**src/rtl/lsu_split_pkg.sv**
```systemverilog
// lsu_pkg: shared types for the load/store splitter, including the mem access-type and errno codes.
// lsu_nbeats decides whether a request needs splitting and how many byte beats it takes.
package lsu_pkg;
    typedef enum logic [2:0] {
        MEM_DT_BYTE,
        MEM_DT_HALF,
        MEM_DT_WORD,
        MEM_DT_UBYTE,
        MEM_DT_UHALF
    } mem_dt_e;

    typedef enum logic [3:0] {
        ERR_OK         = 4'd0,
        ERR_MISALIGNED = 4'd1,
        ERR_RANGE      = 4'd2
    } errno_e;

    typedef enum logic [1:0] {IDLE, BEAT, RESP} lsu_state_e;

    localparam int LSU_MAX_BEATS = 4;

    typedef struct packed {
        logic       mis;
        logic [2:0] nbeats;
    } lsu_split_t;

    function automatic lsu_split_t lsu_nbeats(input logic [1:0] a, input mem_dt_e dt);
        lsu_split_t s;
        s.mis    = ((dt == MEM_DT_HALF || dt == MEM_DT_UHALF) && a[0]) || (dt == MEM_DT_WORD && a != 2'b00);
        s.nbeats = !s.mis ? 3'd1 : (dt == MEM_DT_WORD ? 3'd4 : 3'd2);
        return s;
    endfunction
endpackage

```
**src/rtl/lsu_split_if.sv**
```systemverilog
// lsu_split_if: CPU-side request/response handshake of the load/store splitter.
interface lsu_split_if;
    logic                 req_valid;
    logic                 req_ready;
    logic [31:0]          req_addr;
    logic [31:0]          req_wd;
    logic                 req_we;
    lsu_pkg::mem_dt_e     req_dt;
    logic                 rsp_valid;
    logic                 rsp_ready;
    logic [31:0]          rsp_rdata;
    lsu_pkg::errno_e      rsp_err;

    modport master (
        output req_valid, req_addr, req_wd, req_we, req_dt, rsp_ready,
        input  req_ready, rsp_valid, rsp_rdata, rsp_err
    );
    modport slave (
        input  req_valid, req_addr, req_wd, req_we, req_dt, rsp_ready,
        output req_ready, rsp_valid, rsp_rdata, rsp_err
    );
endinterface

```
**src/rtl/lsu_split_rd_assemble.sv**
```systemverilog
// lsu_rd_assemble: collects load data per beat (whole word, or one byte lane per split beat)
// and applies the final sign/zero extension for split half loads.
module lsu_rd_assemble
    import lsu_pkg::*;
(
    input  logic        clk,
    input  logic        rst_n,
    input  logic        clr,
    input  logic        cap,
    input  logic        split,
    input  logic [1:0]  k,
    input  mem_dt_e     dt,
    input  logic [31:0] rd,
    output logic [31:0] rdata
);
    logic [31:0] data_q, data_d, lane;

    always_comb begin
        lane   = 32'hFF << {k, 3'b000};
        data_d = clr ? '0 : !cap ? data_q :
                 split ? (data_q & ~lane) | ({24'b0, rd[7:0]} << {k, 3'b000}) : rd;
        rdata  = split && dt == MEM_DT_HALF  ? {{16{data_q[15]}}, data_q[15:0]} :
                 split && dt == MEM_DT_UHALF ? {16'b0, data_q[15:0]} : data_q;
    end

    always_ff @(posedge clk or negedge rst_n) begin
        if (!rst_n) data_q <= '0;
        else        data_q <= data_d;
    end
endmodule

```
**src/rtl/lsu_split.sv**
```systemverilog
// lsu_split: load/store front end for strict-aligned mem; misaligned half/word accesses become UBYTE beats.
// Splitting needs CONFIG_LSU_SPLIT_MISALIGNED_EN; without it misaligned requests answer ERR_MISALIGNED at once.
module lsu_split
    import lsu_pkg::*;
#(
    parameter int MAX_BEATS = LSU_MAX_BEATS
) (
    input  logic        clk,
    input  logic        rst_n,
    lsu_split_if.slave  bus,
    output logic [31:0] m_addr,
    output logic [31:0] m_wd,
    output logic        m_we,
    output mem_dt_e     m_dt,
    input  logic [31:0] m_rd,
    input  errno_e      m_err
);
    lsu_state_e  state_q, state_d;
    logic [31:0] addr_q, addr_d, wd_q, wd_d;
    logic        we_q, we_d, split_q, split_d;
    mem_dt_e     dt_q, dt_d;
    logic [2:0]  nbeats_q, nbeats_d;
    logic [1:0]  k_q, k_d;
    errno_e      err_q, err_d;
    lsu_split_t  sp;
    logic        clr, cap;

    always_comb begin
        sp            = lsu_nbeats(bus.req_addr[1:0], bus.req_dt);
        state_d       = state_q;
        addr_d        = addr_q;
        wd_d          = wd_q;
        we_d          = we_q;
        dt_d          = dt_q;
        split_d       = split_q;
        nbeats_d      = nbeats_q;
        k_d           = k_q;
        err_d         = err_q;
        clr           = 1'b0;
        cap           = 1'b0;
        bus.req_ready = state_q == IDLE;
        bus.rsp_valid = state_q == RESP;
        bus.rsp_err   = err_q;
        m_addr        = '0;
        m_wd          = '0;
        m_we          = 1'b0;
        m_dt          = MEM_DT_WORD;
        case (state_q)
            IDLE: if (bus.req_valid) begin
                addr_d   = bus.req_addr;
                wd_d     = bus.req_wd;
                we_d     = bus.req_we;
                dt_d     = bus.req_dt;
                split_d  = sp.mis;
                nbeats_d = sp.nbeats;
                k_d      = 2'd0;
                clr      = 1'b1;
`ifdef CONFIG_LSU_SPLIT_MISALIGNED_EN
                err_d    = ERR_OK;
                state_d  = BEAT;
`else
                err_d    = sp.mis ? ERR_MISALIGNED : ERR_OK;
                state_d  = sp.mis ? RESP : BEAT;
`endif
            end
            BEAT: begin
                m_addr  = split_q ? addr_q + {30'b0, k_q} : addr_q;
                m_dt    = split_q ? MEM_DT_UBYTE : dt_q;
                m_wd    = split_q ? {24'b0, wd_q[{k_q, 3'b000} +: 8]} : wd_q;
                m_we    = we_q;
                cap     = !we_q;
                err_d   = errno_e'(err_q | m_err);
                k_d     = k_q + 2'd1;
                state_d = {1'b0, k_q} == nbeats_q - 3'd1 ? RESP : BEAT;
            end
            RESP: state_d = bus.rsp_ready ? IDLE : RESP;
            default: state_d = IDLE;
        endcase
    end

    always_ff @(posedge clk or negedge rst_n) begin
        if (!rst_n) begin
            state_q  <= IDLE;
            addr_q   <= '0;
            wd_q     <= '0;
            we_q     <= 1'b0;
            dt_q     <= MEM_DT_WORD;
            split_q  <= 1'b0;
            nbeats_q <= 3'd1;
            k_q      <= 2'd0;
            err_q    <= ERR_OK;
        end else begin
            state_q  <= state_d;
            addr_q   <= addr_d;
            wd_q     <= wd_d;
            we_q     <= we_d;
            dt_q     <= dt_d;
            split_q  <= split_d;
            nbeats_q <= nbeats_d;
            k_q      <= k_d;
            err_q    <= err_d;
        end
    end

    lsu_rd_assemble u_rd (
        .clk   (clk),
        .rst_n (rst_n),
        .clr   (clr),
        .cap   (cap),
        .split (split_q),
        .k     (k_q),
        .dt    (dt_q),
        .rd    (m_rd),
        .rdata (bus.rsp_rdata)
    );

    assert property (@(posedge clk) disable iff (!rst_n) nbeats_q <= 3'(MAX_BEATS));
endmodule

```
**src/flat_wrapper.sv**
```systemverilog
// flat-port wrapper written by rule: the top's interface ports become plain ports
module lsu_split_flat import lsu_pkg::*;
#(
    parameter int MAX_BEATS = LSU_MAX_BEATS
)
  (clk, rst_n, m_addr, m_wd, m_we, m_dt, m_rd, m_err, bus_req_valid, bus_req_addr, bus_req_wd, bus_req_we, bus_req_dt, bus_rsp_ready, bus_req_ready, bus_rsp_valid, bus_rsp_rdata, bus_rsp_err);
  lsu_split_if bus_i ();
  input  logic clk;
  input  logic rst_n;
  output logic [31:0] m_addr;
  output logic [31:0] m_wd;
  output logic m_we;
  output mem_dt_e m_dt;
  input  logic [31:0] m_rd;
  input  errno_e m_err;
  input wire logic [$bits(bus_i.req_valid)-1:0] bus_req_valid;
  input wire logic [$bits(bus_i.req_addr)-1:0] bus_req_addr;
  input wire logic [$bits(bus_i.req_wd)-1:0] bus_req_wd;
  input wire logic [$bits(bus_i.req_we)-1:0] bus_req_we;
  input wire logic [$bits(bus_i.req_dt)-1:0] bus_req_dt;
  input wire logic [$bits(bus_i.rsp_ready)-1:0] bus_rsp_ready;
  output wire logic [$bits(bus_i.req_ready)-1:0] bus_req_ready;
  output wire logic [$bits(bus_i.rsp_valid)-1:0] bus_rsp_valid;
  output wire logic [$bits(bus_i.rsp_rdata)-1:0] bus_rsp_rdata;
  output wire logic [$bits(bus_i.rsp_err)-1:0] bus_rsp_err;
  assign bus_i.req_valid = bus_req_valid;
  assign bus_i.req_addr = bus_req_addr;
  assign bus_i.req_wd = bus_req_wd;
  assign bus_i.req_we = bus_req_we;
  assign bus_i.req_dt = bus_req_dt;
  assign bus_i.rsp_ready = bus_rsp_ready;
  assign bus_req_ready = bus_i.req_ready;
  assign bus_rsp_valid = bus_i.rsp_valid;
  assign bus_rsp_rdata = bus_i.rsp_rdata;
  assign bus_rsp_err = bus_i.rsp_err;
  lsu_split #(.MAX_BEATS(MAX_BEATS)) u_core (.clk(clk), .rst_n(rst_n), .bus(bus_i), .m_addr(m_addr), .m_wd(m_wd), .m_we(m_we), .m_dt(m_dt), .m_rd(m_rd), .m_err(m_err));
endmodule
```
**config.mk**
```make
export PLATFORM = ihp-sg13g2
export DESIGN_NAME = lsu_split_flat
export DESIGN_NICKNAME = d
export VERILOG_FILES = /design/src/rtl/lsu_split_pkg.sv /design/src/rtl/lsu_split_if.sv /design/src/rtl/lsu_split_rd_assemble.sv /design/src/rtl/lsu_split.sv /design/src/flat_wrapper.sv
export SDC_FILE = /design/constraint.sdc
export NUM_CORES = 1
export LEC_CHECK = 0
export BUFFER_PORTS_ARGS = -buffer_cell sg13g2_buf_1
export CAP_MARGIN = 0
export CORE_MARGIN = 20
export CORE_UTILIZATION = 40
export CTS_BUF_LIST = sg13g2_buf_8
export CTS_CLUSTER_DIAMETER = 50
export CTS_CLUSTER_SIZE = 6
export DETAILED_ROUTE_END_ITERATION = 6
export PLACE_DENSITY = 0.67
export SLEW_MARGIN = 20
export SYNTH_ARGS = -nofsm -noshare
export SYNTH_HDL_FRONTEND = slang
export SYNTH_SLANG_ARGS = --single-unit
```
**constraint.sdc**
```tcl
create_clock -name clk -period 2 [get_ports clk]
set_input_delay 0 -clock clk [delete_from_list [all_inputs] [get_ports clk]]
set_output_delay 0 -clock clk [all_outputs]
set_load 0.01 [all_outputs]
```
==> results of run 1 <==
## power breakdown
part | internal, mW | total [mW] | switching (mW)
sequential | 4.48 | 5.09 | 0.610
combinational | 1.95 | 3.94 | 1.99
clock | 0.621 | 1.15 | 0.530
total | 7.05 | 10.2 | 3.13
## cells by family (layout without fill, tap and decap cells)
logic type / count (synthesis) / in the layout / share of synthesized area (%)
buffers and inverters: 108 / 424 / 6.646
and+or+nand+nor: 179 / 179 / 13.73
xor gates and xnor gates: 24 / 24 / 3.009
DFF: 112 / 112 / 47.40
AOI/OAI and AO/OA: 111 / 111 / 9.941
muxes: 123 / 123 / 19.28
## cells in the final DEF (no fill, tap or decap), drive strengths merged, types with 5 or more instances in the layout
cell type    netlist  routed
buf               71     313
mux2             123     123
dfrbpq           112     112
dlygate4sd3        0      74
nor2              43      43
nand2             41      41
inv               37      37
a22oi             36      36
and2              32      32
o21ai             30      30
a21oi             29      29
xor2              21      21
nand4             17      17
nand3             17      17
a21o              16      16
or3               12      12
nand2b             5       5
## sequential cells by signal, indices dropped and copies added, names as in the netlist
| register | flops |
|---|---|
| u_core.we_q | 1 |
| u_core.wd_q | 32 |
| u_core.state_q | 2 |
| u_core.k_q | 2 |
| u_core.nbeats_q | 3 |
| u_core.u_rd.data_q | 32 |
| u_core.addr_q | 32 |
| u_core.dt_q | 3 |
| u_core.bus.rsp_err | 4 |
| u_core.split_q | 1 |
## what timing repair did
item / CTS / global route
setup endpoints to repair: 0 / 3
setup buffers: 0 / 3
hold buffers: 74 / 0
resized for setup: 0 / 0
endpoints found under the hold margin: 74 / 0
## how the worst min path moves through the flow
stage                           startpoint                                 to  slack (ns)  cells past startpoint
after detailed placement  bus_req_addr[16]      u_core.addr_q[16]$_DFFE_PN0P_        0.18                      3
after floorplan              bus_req_dt[1]         u_core.dt_q[1]$_DFFE_PN1P_        0.08                      1
after CTS                          m_rd[7]  u_core.u_rd.data_q[7]$_DFFE_PN0P_       0.006                      3
after global placement    bus_req_addr[16]      u_core.addr_q[16]$_DFFE_PN0P_        0.18                      3
final                              m_rd[7]  u_core.u_rd.data_q[7]$_DFFE_PN0P_        0.02                      3
after global routing               m_rd[7]  u_core.u_rd.data_q[7]$_DFFE_PN0P_        0.01                      3
## metal layers
layer / up-vias / part of all wire [%]
Metal1: 2972 / -
Metal2: 2678 / 50
Metal3: 109 / 48
Metal4: 0 / 2.5
Metal5: - / 0
## worst max-delay path, delay by kind of cell (launching register included)
kind                   cells  cell delay [ns]
and+or+nand+nor            4             0.93
DFF                        1             0.24
buffers and inverters      2             0.29
AOI/OAI and AO/OA          1             0.09
## metrics by stage
stage                     setup slack, ns  hold slack [ns]
final                              0.2165          0.01606
after global routing              0.04226          0.01497
after CTS                          0.1584         0.006051
after detailed placement           0.4218           0.1810
after global placement             0.4577           0.1802
after floorplan                    0.8623          0.08137
## final cells by class
cell class	instances	area, um2
Timing Repair Buffer	370	3371
Clock buffer	17	401.0
Multi-Input combinational cell	437	5322
Fill cell	1571	13480
Sequential cell	112	5487
Inverter	37	201.4
==> impl_metrics.csv, run 1 <==
group,metric,value,unit
clock_tree,clkSlewWorstSetupHoldPaths,0.03,ns
setup_path,r2r_start,"u_core.state_q[0]$_DFFE_PN0P_",
run,cap_violations,0,
global_routing,grt_use_metal3,14.40,%
route,routedWlPerCell,30.01,um
power_and_ir_drop,power,10.18,mW
cells_and_area,fin_util,52.30,%
timing,fanout_violations,1,
power_and_ir_drop,leakage,936.4,nW
synthesis,netlist.area_leader.share,47.40,%
global_routing,grt_usage,8.662,%
synthesis,synth_common_cells,"123 x mux2_1, 112 x dfrbpq_1, 48 x buf_1, 42 x nor2_1, 41 x nand2_1",
placed_design,placedInstanceArea,13140,um2
setup_path,arrival,1.78,ns
timing,hold_viol,0,
global_routing,grt_pass1_vias,5979,
timing,final.min_clock_period,1.783,ns
synthesis,netlist_instances,657,
die,die_w,210.1,um
setup_path,max_stage_delay,0.29,ns
cells_and_area,final_cell_count_no_fill,973,
route,drt_wl_total,29200,um
setup_path,cp_cell_sequence,"nand4_1 -> nor4_2 -> nand3_1 -> buf_1 -> or3_1 -> a21oi_2 -> buf_1",
cells_and_area,area_growth,27.68,%
setup_path,cp-endpoint,"m_addr[27]",
timing,skew,0.003252,ns
die,initial_utilization,40.97,%
synthesis,yosysTopAreaCell,"dfrbpq_1",
cells_and_area,stdcell_area,14780,um2
placed_design,dp_hpwl,22750,um
cells_and_area,drive_gt1_share,2.672,%
timing,fin_tns_setup,0,ns
global_routing,grt_pass1_wl,43490,um
synthesis,yosysMostFrequentCell,"mux2_1",
power_and_ir_drop,p_per_area,688.8,nW/um2
route,routed_via_density,5.919,
setup_path,r2r-end,"u_core.wd_q[12]$_DFFE_PN0P_",
setup_path,crit_type,"register to primary output",
setup_path,cp-start-kind,"register",
setup_path,slowest_stage,"nand4_1",
timing,slew_headroom,85.67,%
die,dieArea,44150,um2
route,wl_metal3,13900,um
setup_path,critPathMaxFanout,8,
clock_tree,cts_tree,"built",
global_routing,grtUsagemetal4,0.05984,%
placed_design,gp_congestion,0.6059,
cells_and_area,fin_nets,1083,
timing,worst_slew_pin_slew,0.3593,ns
clock_tree,clkLatencyLatePin,0.24,ns
die,n_tap_cell,0,
clock_tree,cts_inserted_buffers,17,
timing,grt_setup_unrepaired,"no",
placed_design,dp.cells,879,
die,die_y,210.1,um
setup_path,crit_start,"u_core.addr_q[17]$_DFFE_PN0P_",
global_routing,grtUsagemetal2,20.89,%
synthesis,synth_warnings,1,
route,wl_metal2,14570,um
route,drt-pass1-iter-count,5,
route,drt_iter0_markers,292,
timing,fmax,560.7,MHz
timing,drv_slew,0,
timing,setup_viol,0,
hold_path,hold_class,"input port to register",
route,metal4_wirelength,728,um
route,dr_total_vias,5759,
synthesis,avgSynthCellArea,17.62,um2
setup_path,cpMostUsedCell,"buf_1",
clock_tree,ctsHtreeMaxLevel,4,
global_routing,busiest_layer,"Metal2",
die,rows,44,
setup_path,reg2regPathDepth,6,
global_routing,grt_start_max_net_pins,17,
power_and_ir_drop,vdd_ir_drop_max,14.40,mV
outcome,failed_checks,"max-fanout violations",
clock_tree,cts_sinks,112,
synthesis,synth_seq_cells,112,
setup_path,required,2.00,ns
cells_and_area,antenna_cells,0,
die,ios,214,
synthesis,yosysSeqAreaShare,47.40,%
synthesis,synth_nets,765,
global_routing,gr-total-overflow,0,
setup_path,end_kind,"primary output",
global_routing,antenna_found_initial,0,
synthesis,synth.area.top_cells,"dfrbpq_1 47%, mux2_1 19%, a22oi_1 3.4%",
timing,timing.final.crit_share,89.17,%
synthesis,netlist_area,11580,um2
placed_design,portBuffers,213,
synthesis,ys.flop_type,"dfrbpq_1",
route,postRouteAntennaNets,0,
synthesis,ys_types,29,
die,coreArea,28260,um2
clock_tree,clockRootBuffer,"buf_8",
outcome,status,"finished with violations",
setup_path,r2r_slack,0.46,ns
clock_tree,clock_path_buffers,2,
route,drc,0,
Power figures use the tool's default switching activity.
==> inputs of run 2 (changes only) <==
==> constraint.sdc (replaced) <==
create_clock -name clk -period 2 [get_ports clk]
set_input_delay 0.1 -clock clk [delete_from_list [all_inputs] [get_ports clk]]
set_output_delay 0.1 -clock clk [all_outputs]
set_load 0.01 [all_outputs]
==> impl_metrics.csv, run 2 (synthesis gave the netlist of run 1 again) <==
group,metric,value,unit
clock_tree,cts_inserted_buffers,17,
route,metal4_wirelength,409,um
cells_and_area,antenna_cells,0,
cells_and_area,final_common_cell,"buf_1",
route,drt-pass1-iter-count,4,
die,coreArea,28260,um2
global_routing,grt_pass1_wl,41220,um
timing,drv_slew,0,
route,routed_via_density,5.896,
die,die_y,210.1,um
power_and_ir_drop,leakage,980.1,nW
clock_tree,cts_resized,0,
placed_design,dp_hpwl,22650,um
clock_tree,cts_setup_buffers,0,
cells_and_area,fin_util,48.20,%
cells_and_area,final_cell_mix,"291 x buf_1, 123 x mux2_1, 112 x dfrbpq_1",
timing,fmax,547.0,MHz
route,wl_metal2,13270,um
timing,worst_slew_pin_slew,0.3776,ns
timing,skew,0.007183,ns
setup_path,arrival,1.73,ns
clock_tree,clkSlewWorstSetupHoldPaths,0.03,ns
global_routing,grt_usage,8.234,%
cells_and_area,area_growth,17.65,%
die,initial_utilization,40.97,%
global_routing,grt_pass1_vias,5714,
clock_tree,clock_path_buffers,2,
clock_tree,cts_sinks,112,
route,drt_wl_total,27340,um
clock_tree,hold_buffers,0,
timing,fin_tns_setup,0,ns
outcome,failed_checks,"max-fanout violations",
route,wl_metal3,13650,um
global_routing,antenna_found_initial,0,
clock_tree,cts_tree,"built",
power_and_ir_drop,vdd_ir_drop_max,11.81,mV
cells_and_area,drive_gt1_share,3.548,%
die,rows,44,
setup_path,critPathMaxFanout,6,
die,n_tap_cell,0,
cells_and_area,fin_nets,1012,
hold_path,hold_class,"input port to register",
route,postRouteAntennaNets,0,
die,dieArea,44150,um2
timing,fanout_violations,1,
placed_design,portBuffers,213,
timing,timing.final.crit_share,91.41,%
setup_path,required,1.90,ns
timing,grt_setup_unrepaired,"no",
global_routing,grt_start_max_net_pins,17,
route,drc,0,
route,dr_total_vias,5318,
timing,setup_viol,0,
route,routedWlPerCell,30.31,um
power_and_ir_drop,p_per_area,739.3,nW/um2
global_routing,gr-total-overflow,0,
timing,hold_slack,0.02345,ns
timing,hold_viol,0,
clock_tree,clockRootBuffer,"buf_8",
die,ios,214,
setup_path,end_kind,"primary output",
cells_and_area,largestRegisters,"u_core.addr_q: 32 flops, u_core.u_rd.data_q: 32 flops, u_core.wd_q: 32 flops",
setup_path,cp-start-kind,"register",
route,drt_iter0_markers,208,
timing,final.min_clock_period,1.828,ns
run,cap_violations,0,
clock_tree,ctsHtreeMaxLevel,4,
clock_tree,clkLatencyLatePin,0.23,ns
outcome,status,"finished with violations",
die,die_w,210.1,um
setup_path,crit_type,"register to primary output",
setup_path,r2r_slack,0.39,ns
placed_design,gp_congestion,0.6060,
route,topRoutingLayerUsed,"Metal5",
timing,slew_headroom,84.94,%
[run 2: cell types whose count changed in the layout (fill, tap and decap cells not counted)]
cell           before  now
buf_1             294  291
buf_2               0    5
buf_8              17   18
dlygate4sd3_1      74    0
[run 2: layout make-up]
type | count | area, um2
fillers | 1686 | 14640
repair buffers | 299 | 2210
inverters | 37 | 201.4
flip-flops and latches | 112 | 5487
multi-input cells | 437 | 5322
clock buffers | 17 | 401.0
[run 2: metal layers]
metal   GRT usage, %  vias to the layer above
Metal5             0                        -
Metal1             -                     2832
Metal2         18.62                     2436
Metal3         14.69                       48
Metal4             0                        2
[run 2: worst paths after layout]
kind / startpoint / end / depth (start not counted)
hold reg to reg: u_core.bus.rsp_err[3]$_DFFE_PN0P_ / u_core.bus.rsp_err[3]$_DFFE_PN0P_ / 2
max in group asynchronous: rst_n / u_core.wd_q[13]$_DFFE_PN0P_ / 3
setup reg to reg: u_core.state_q[1]$_DFFE_PN0P_ / u_core.u_rd.data_q[21]$_DFFE_PN0P_ / 8
min in group asynchronous: rst_n / u_core.state_q[0]$_DFFE_PN0P_ / 1
hold / removal: bus_req_addr[16] / u_core.addr_q[16]$_DFFE_PN0P_ / 3
setup / recovery: u_core.addr_q[13]$_DFFE_PN0P_ / m_addr[26] / 7
[run 2: per-stage QoR]
stage	power [mW]	worst slack [ns]	instance area (um2)	instances
detailed placement	8.982	0.3092	13170	881
finish	10.07	0.1719	13620	902
floorplan	7.688	0.7917	11580	657
global route	10.70	0.02394	13620	902
CTS	10.14	0.03163	13580	898
global placement	8.951	0.3352	13170	881
[run 2: power breakdown]
group	total [mW]	internal, mW	switching (mW)
Clock	1.13	0.620	0.506
Sequential	5.10	4.48	0.620
Combinational	3.84	1.90	1.94
Total	10.1	7.00	3.07
[run 2: worst max-delay path, stage by stage, from the launching register on]
cell	delay (ns)
dfrbpq_1	0.23
nand4_1	0.20
nor4_2	0.28
nand3_1	0.25
buf_1	0.18
or3_1	0.18
a21oi_2	0.07
buf_1	0.10
==> inputs of run 3 (changes only) <==
--- a/config.mk
+++ b/config.mk
@@ -7,14 +7,15 @@
 export LEC_CHECK = 0
 export BUFFER_PORTS_ARGS = -buffer_cell sg13g2_buf_1
 export CAP_MARGIN = 0
-export CORE_MARGIN = 20
 export CORE_UTILIZATION = 40
 export CTS_BUF_LIST = sg13g2_buf_8
 export CTS_CLUSTER_DIAMETER = 50
 export CTS_CLUSTER_SIZE = 6
 export DETAILED_ROUTE_END_ITERATION = 6
-export PLACE_DENSITY = 0.67
+export PLACE_DENSITY = 0.66
 export SLEW_MARGIN = 20
 export SYNTH_ARGS = -nofsm -noshare
 export SYNTH_HDL_FRONTEND = slang
+export SYNTH_HIERARCHICAL = 1
 export SYNTH_SLANG_ARGS = --single-unit
+export TNS_END_PERCENT = 20
==> impl_metrics.csv, run 3 <==
group,metric,value,unit
hold_path,hold_class,"input port to register",
route,routed_via_density,5.849,
setup_path,r2r_start,"u_core/state_q[0]$_DFFE_PN0P_",
setup_path,r2r-end,"u_core/wd_q[26]$_DFFE_PN0P_",
synthesis,synth_common_cells,"112 x dfrbpq_1, 82 x o21ai_1, 63 x nor2_1, 56 x mux2_1, 44 x buf_1",
die,die_y,206.2,um
timing,skew,0.003768,ns
route,drt_iter0_markers,234,
run,cap_violations,0,
setup_path,arrival,1.68,ns
cells_and_area,drive_gt1_share,3.738,%
clock_tree,clkSlewWorstSetupHoldPaths,0.03,ns
synthesis,netlist_instances,716,
synthesis,synth_seq_cells,112,
power_and_ir_drop,power,8.987,mW
die,coreArea,28420,um2
route,wl_metal3,13270,um
global_routing,antenna_found_initial,0,
route,drt_wl_total,27320,um
clock_tree,clkLatencyLatePin,0.24,ns
clock_tree,cts_tree,"built",
timing,setup_viol,0,
setup_path,slowest_stage,"nor4_2",
die,rows,44,
cells_and_area,largestRegisters,"u_core/addr_q: 32 flops, u_core/u_rd/data_q: 32 flops, u_core/wd_q: 32 flops",
placed_design,post-place-ws,0.3246,ns
synthesis,ys.flop_type,"dfrbpq_1",
synthesis,synth_warnings,5,
setup_path,reg2regPathDepth,7,
clock_tree,cts_resized,0,
timing,fmax,562.4,MHz
setup_path,cp.depth,6,
die,initial_utilization,41.23,%
die,ios,214,
route,metal4_wirelength,369,um
outcome,status,"finished with violations",
setup_path,crit_start,"u_core/addr_q[13]$_DFFE_PN0P_",
outcome,failed_checks,"max-fanout violations",
synthesis,synth.area.top_cells,"dfrbpq_1 47%, mux2_1 8.7%, o21ai_1 6.3%",
cells_and_area,fill_cells,1732,
synthesis,ys_types,35,
global_routing,gr-total-overflow,0,
setup_path,cp-start-kind,"register",
die,die_w,206.2,um
timing,worst_slack,0.2219,ns
setup_path,cp-endpoint,"m_addr[25]",
die,dieArea,42500,um2
cells_and_area,final_cell_mix,"291 x buf_1, 112 x dfrbpq_1, 82 x o21ai_1",
timing,grt_setup_unrepaired,"no",
clock_tree,clockRootBuffer,"buf_8",
timing,hold_viol,0,
timing,final.min_clock_period,1.778,ns
timing,worst_slew_pin_slew,0.4279,ns
setup_path,cp_num_buf_inv,1,
timing,timing.final.crit_share,88.91,%
placed_design,dp_hpwl,22600,um
power_and_ir_drop,vdd_ir_drop_max,6.642,mV
placed_design,gp_congestion,0.5866,
timing,slew_headroom,82.94,%
synthesis,netlist.area_leader.share,46.82,%
timing,drv_slew,0,
synthesis,yosysMostFrequentCell,"dfrbpq_1",
setup_path,crit_type,"register to primary output",
setup_path,critPathTopFamily,"simple AND/OR/NAND/NOR gates",
synthesis,yosysTopAreaCell,"dfrbpq_1",
placed_design,dp.cells,942,
clock_tree,cts_inserted_buffers,17,
route,drt-pass1-iter-count,4,
route,routedWlPerCell,28.37,um
route,topRoutingLayerUsed,"Metal4",
setup_path,max_stage_delay,0.37,ns
synthesis,synth_nets,824,
cells_and_area,seq_area,5487,um2
placed_design,portBuffers,213,
power_and_ir_drop,p_per_area,657.5,nW/um2
cells_and_area,multi_input_comb_area,5333,um2
global_routing,grt_start_max_net_pins,17,
route,dr_total_vias,5633,
clock_tree,ctsHtreeMaxLevel,4,
setup_path,cp_cell_sequence,"and3_2 -> nand4_1 -> nor4_2 -> nand4_1 -> a21oi_1 -> buf_1",
setup_path,critPathMaxFanout,6,
timing,fanout_violations,1,
setup_path,end_kind,"primary output",
timing,hold_slack,0.02081,ns
clock_tree,cts_sinks,112,
clock_tree,clock_path_buffers,2,
cells_and_area,area_growth,16.64,%
die,n_tap_cell,0,
route,drc,0,
cells_and_area,fin_nets,1073,
route,postRouteAntennaNets,0,
global_routing,grt_pass1_vias,5913,
global_routing,grt_usage,8.521,%
synthesis,avgSynthCellArea,16.37,um2
cells_and_area,antenna_cells,0,
synthesis,netlist_area,11720,um2
route,wl_metal2,13690,um
setup_path,required,1.90,ns
cells_and_area,final_common_cell,"buf_1",
timing,fin_tns_setup,0,ns
global_routing,grt_pass1_wl,41040,um
power_and_ir_drop,leakage,976.3,nW
setup_path,cpMostUsedCell,"nand4_1",
synthesis,yosysSeqAreaShare,46.82,%
setup_path,r2r_slack,0.45,ns
cells_and_area,final_cell_count_no_fill,963,
-- run 3: layout make-up --
cell class,instances,share of cell area (%)
Clock buffer,17,2.933
Multi-Input combinational cell,498,39.01
Inverter,33,1.407
Sequential cell,112,40.14
Timing Repair Buffer,303,16.51
-- run 3: repair_timing --
item | CTS | global route
endpoints found under the hold margin | 0 | 3
hold buffers | 0 | 3
setup buffers | 0 | 1
setup endpoints to repair | 0 | 7
-- run 3: cells by family after synthesis --
logic type	synth area share (%)
flip-flops	46.82
AND/OR/NAND/NOR	17.39
XOR/XNOR	3.097
buffers and inverters	7.679
multiplexers	8.670
AO/OA/AOI/OAI	16.35
-- run 3: through the flow --
step | area [um2] | utilization (%)
after global placement | 13200 | 46.43
final | 13670 | 48.10
after global routing | 13670 | 48.10
after floorplan | 11720 | -
after CTS | 13600 | 47.84
after detailed placement | 13200 | 46.43
-- run 3: how the worst min path moves through the flow --
stage | from | endpoint | slack (ns) | depth (start not counted)
after floorplan | bus_req_dt[1] | u_core/dt_q[1]$_DFFE_PN1P_ | 0.18 | 1
after global placement | bus_req_wd[1] | u_core/wd_q[1]$_DFFE_PN0P_ | 0.26 | 3
after detailed placement | bus_req_addr[4] | u_core/addr_q[4]$_DFFE_PN0P_ | 0.26 | 3
after CTS | bus_req_addr[4] | u_core/addr_q[4]$_DFFE_PN0P_ | 0.0001 | 3
after global routing | bus_req_wd[7] | u_core/wd_q[7]$_DFFE_PN0P_ | 0.004 | 3
final | bus_req_addr[19] | u_core/addr_q[19]$_DFFE_PN0P_ | 0.02 | 3
-- run 3: where the power goes --
part / internal, mW / switching (mW) / total, mW
clock: 0.620 / 0.522 / 1.14
sequential: 4.35 / 0.506 / 4.85
combinational: 1.35 / 1.65 / 2.99
-- run 3: layer usage --
metal / track usage, % / vias to the layer above
Metal1: - / 3008
Metal2: 19.66 / 2542
Metal3: 14.84 / 83
Metal4: 0 / 0
Metal5: 0 / -
-- run 3: worst min-delay path, cell delays in order --
cell     delay, ns
buf_1         0.05
nand2_1       0.03
o21ai_1       0.04
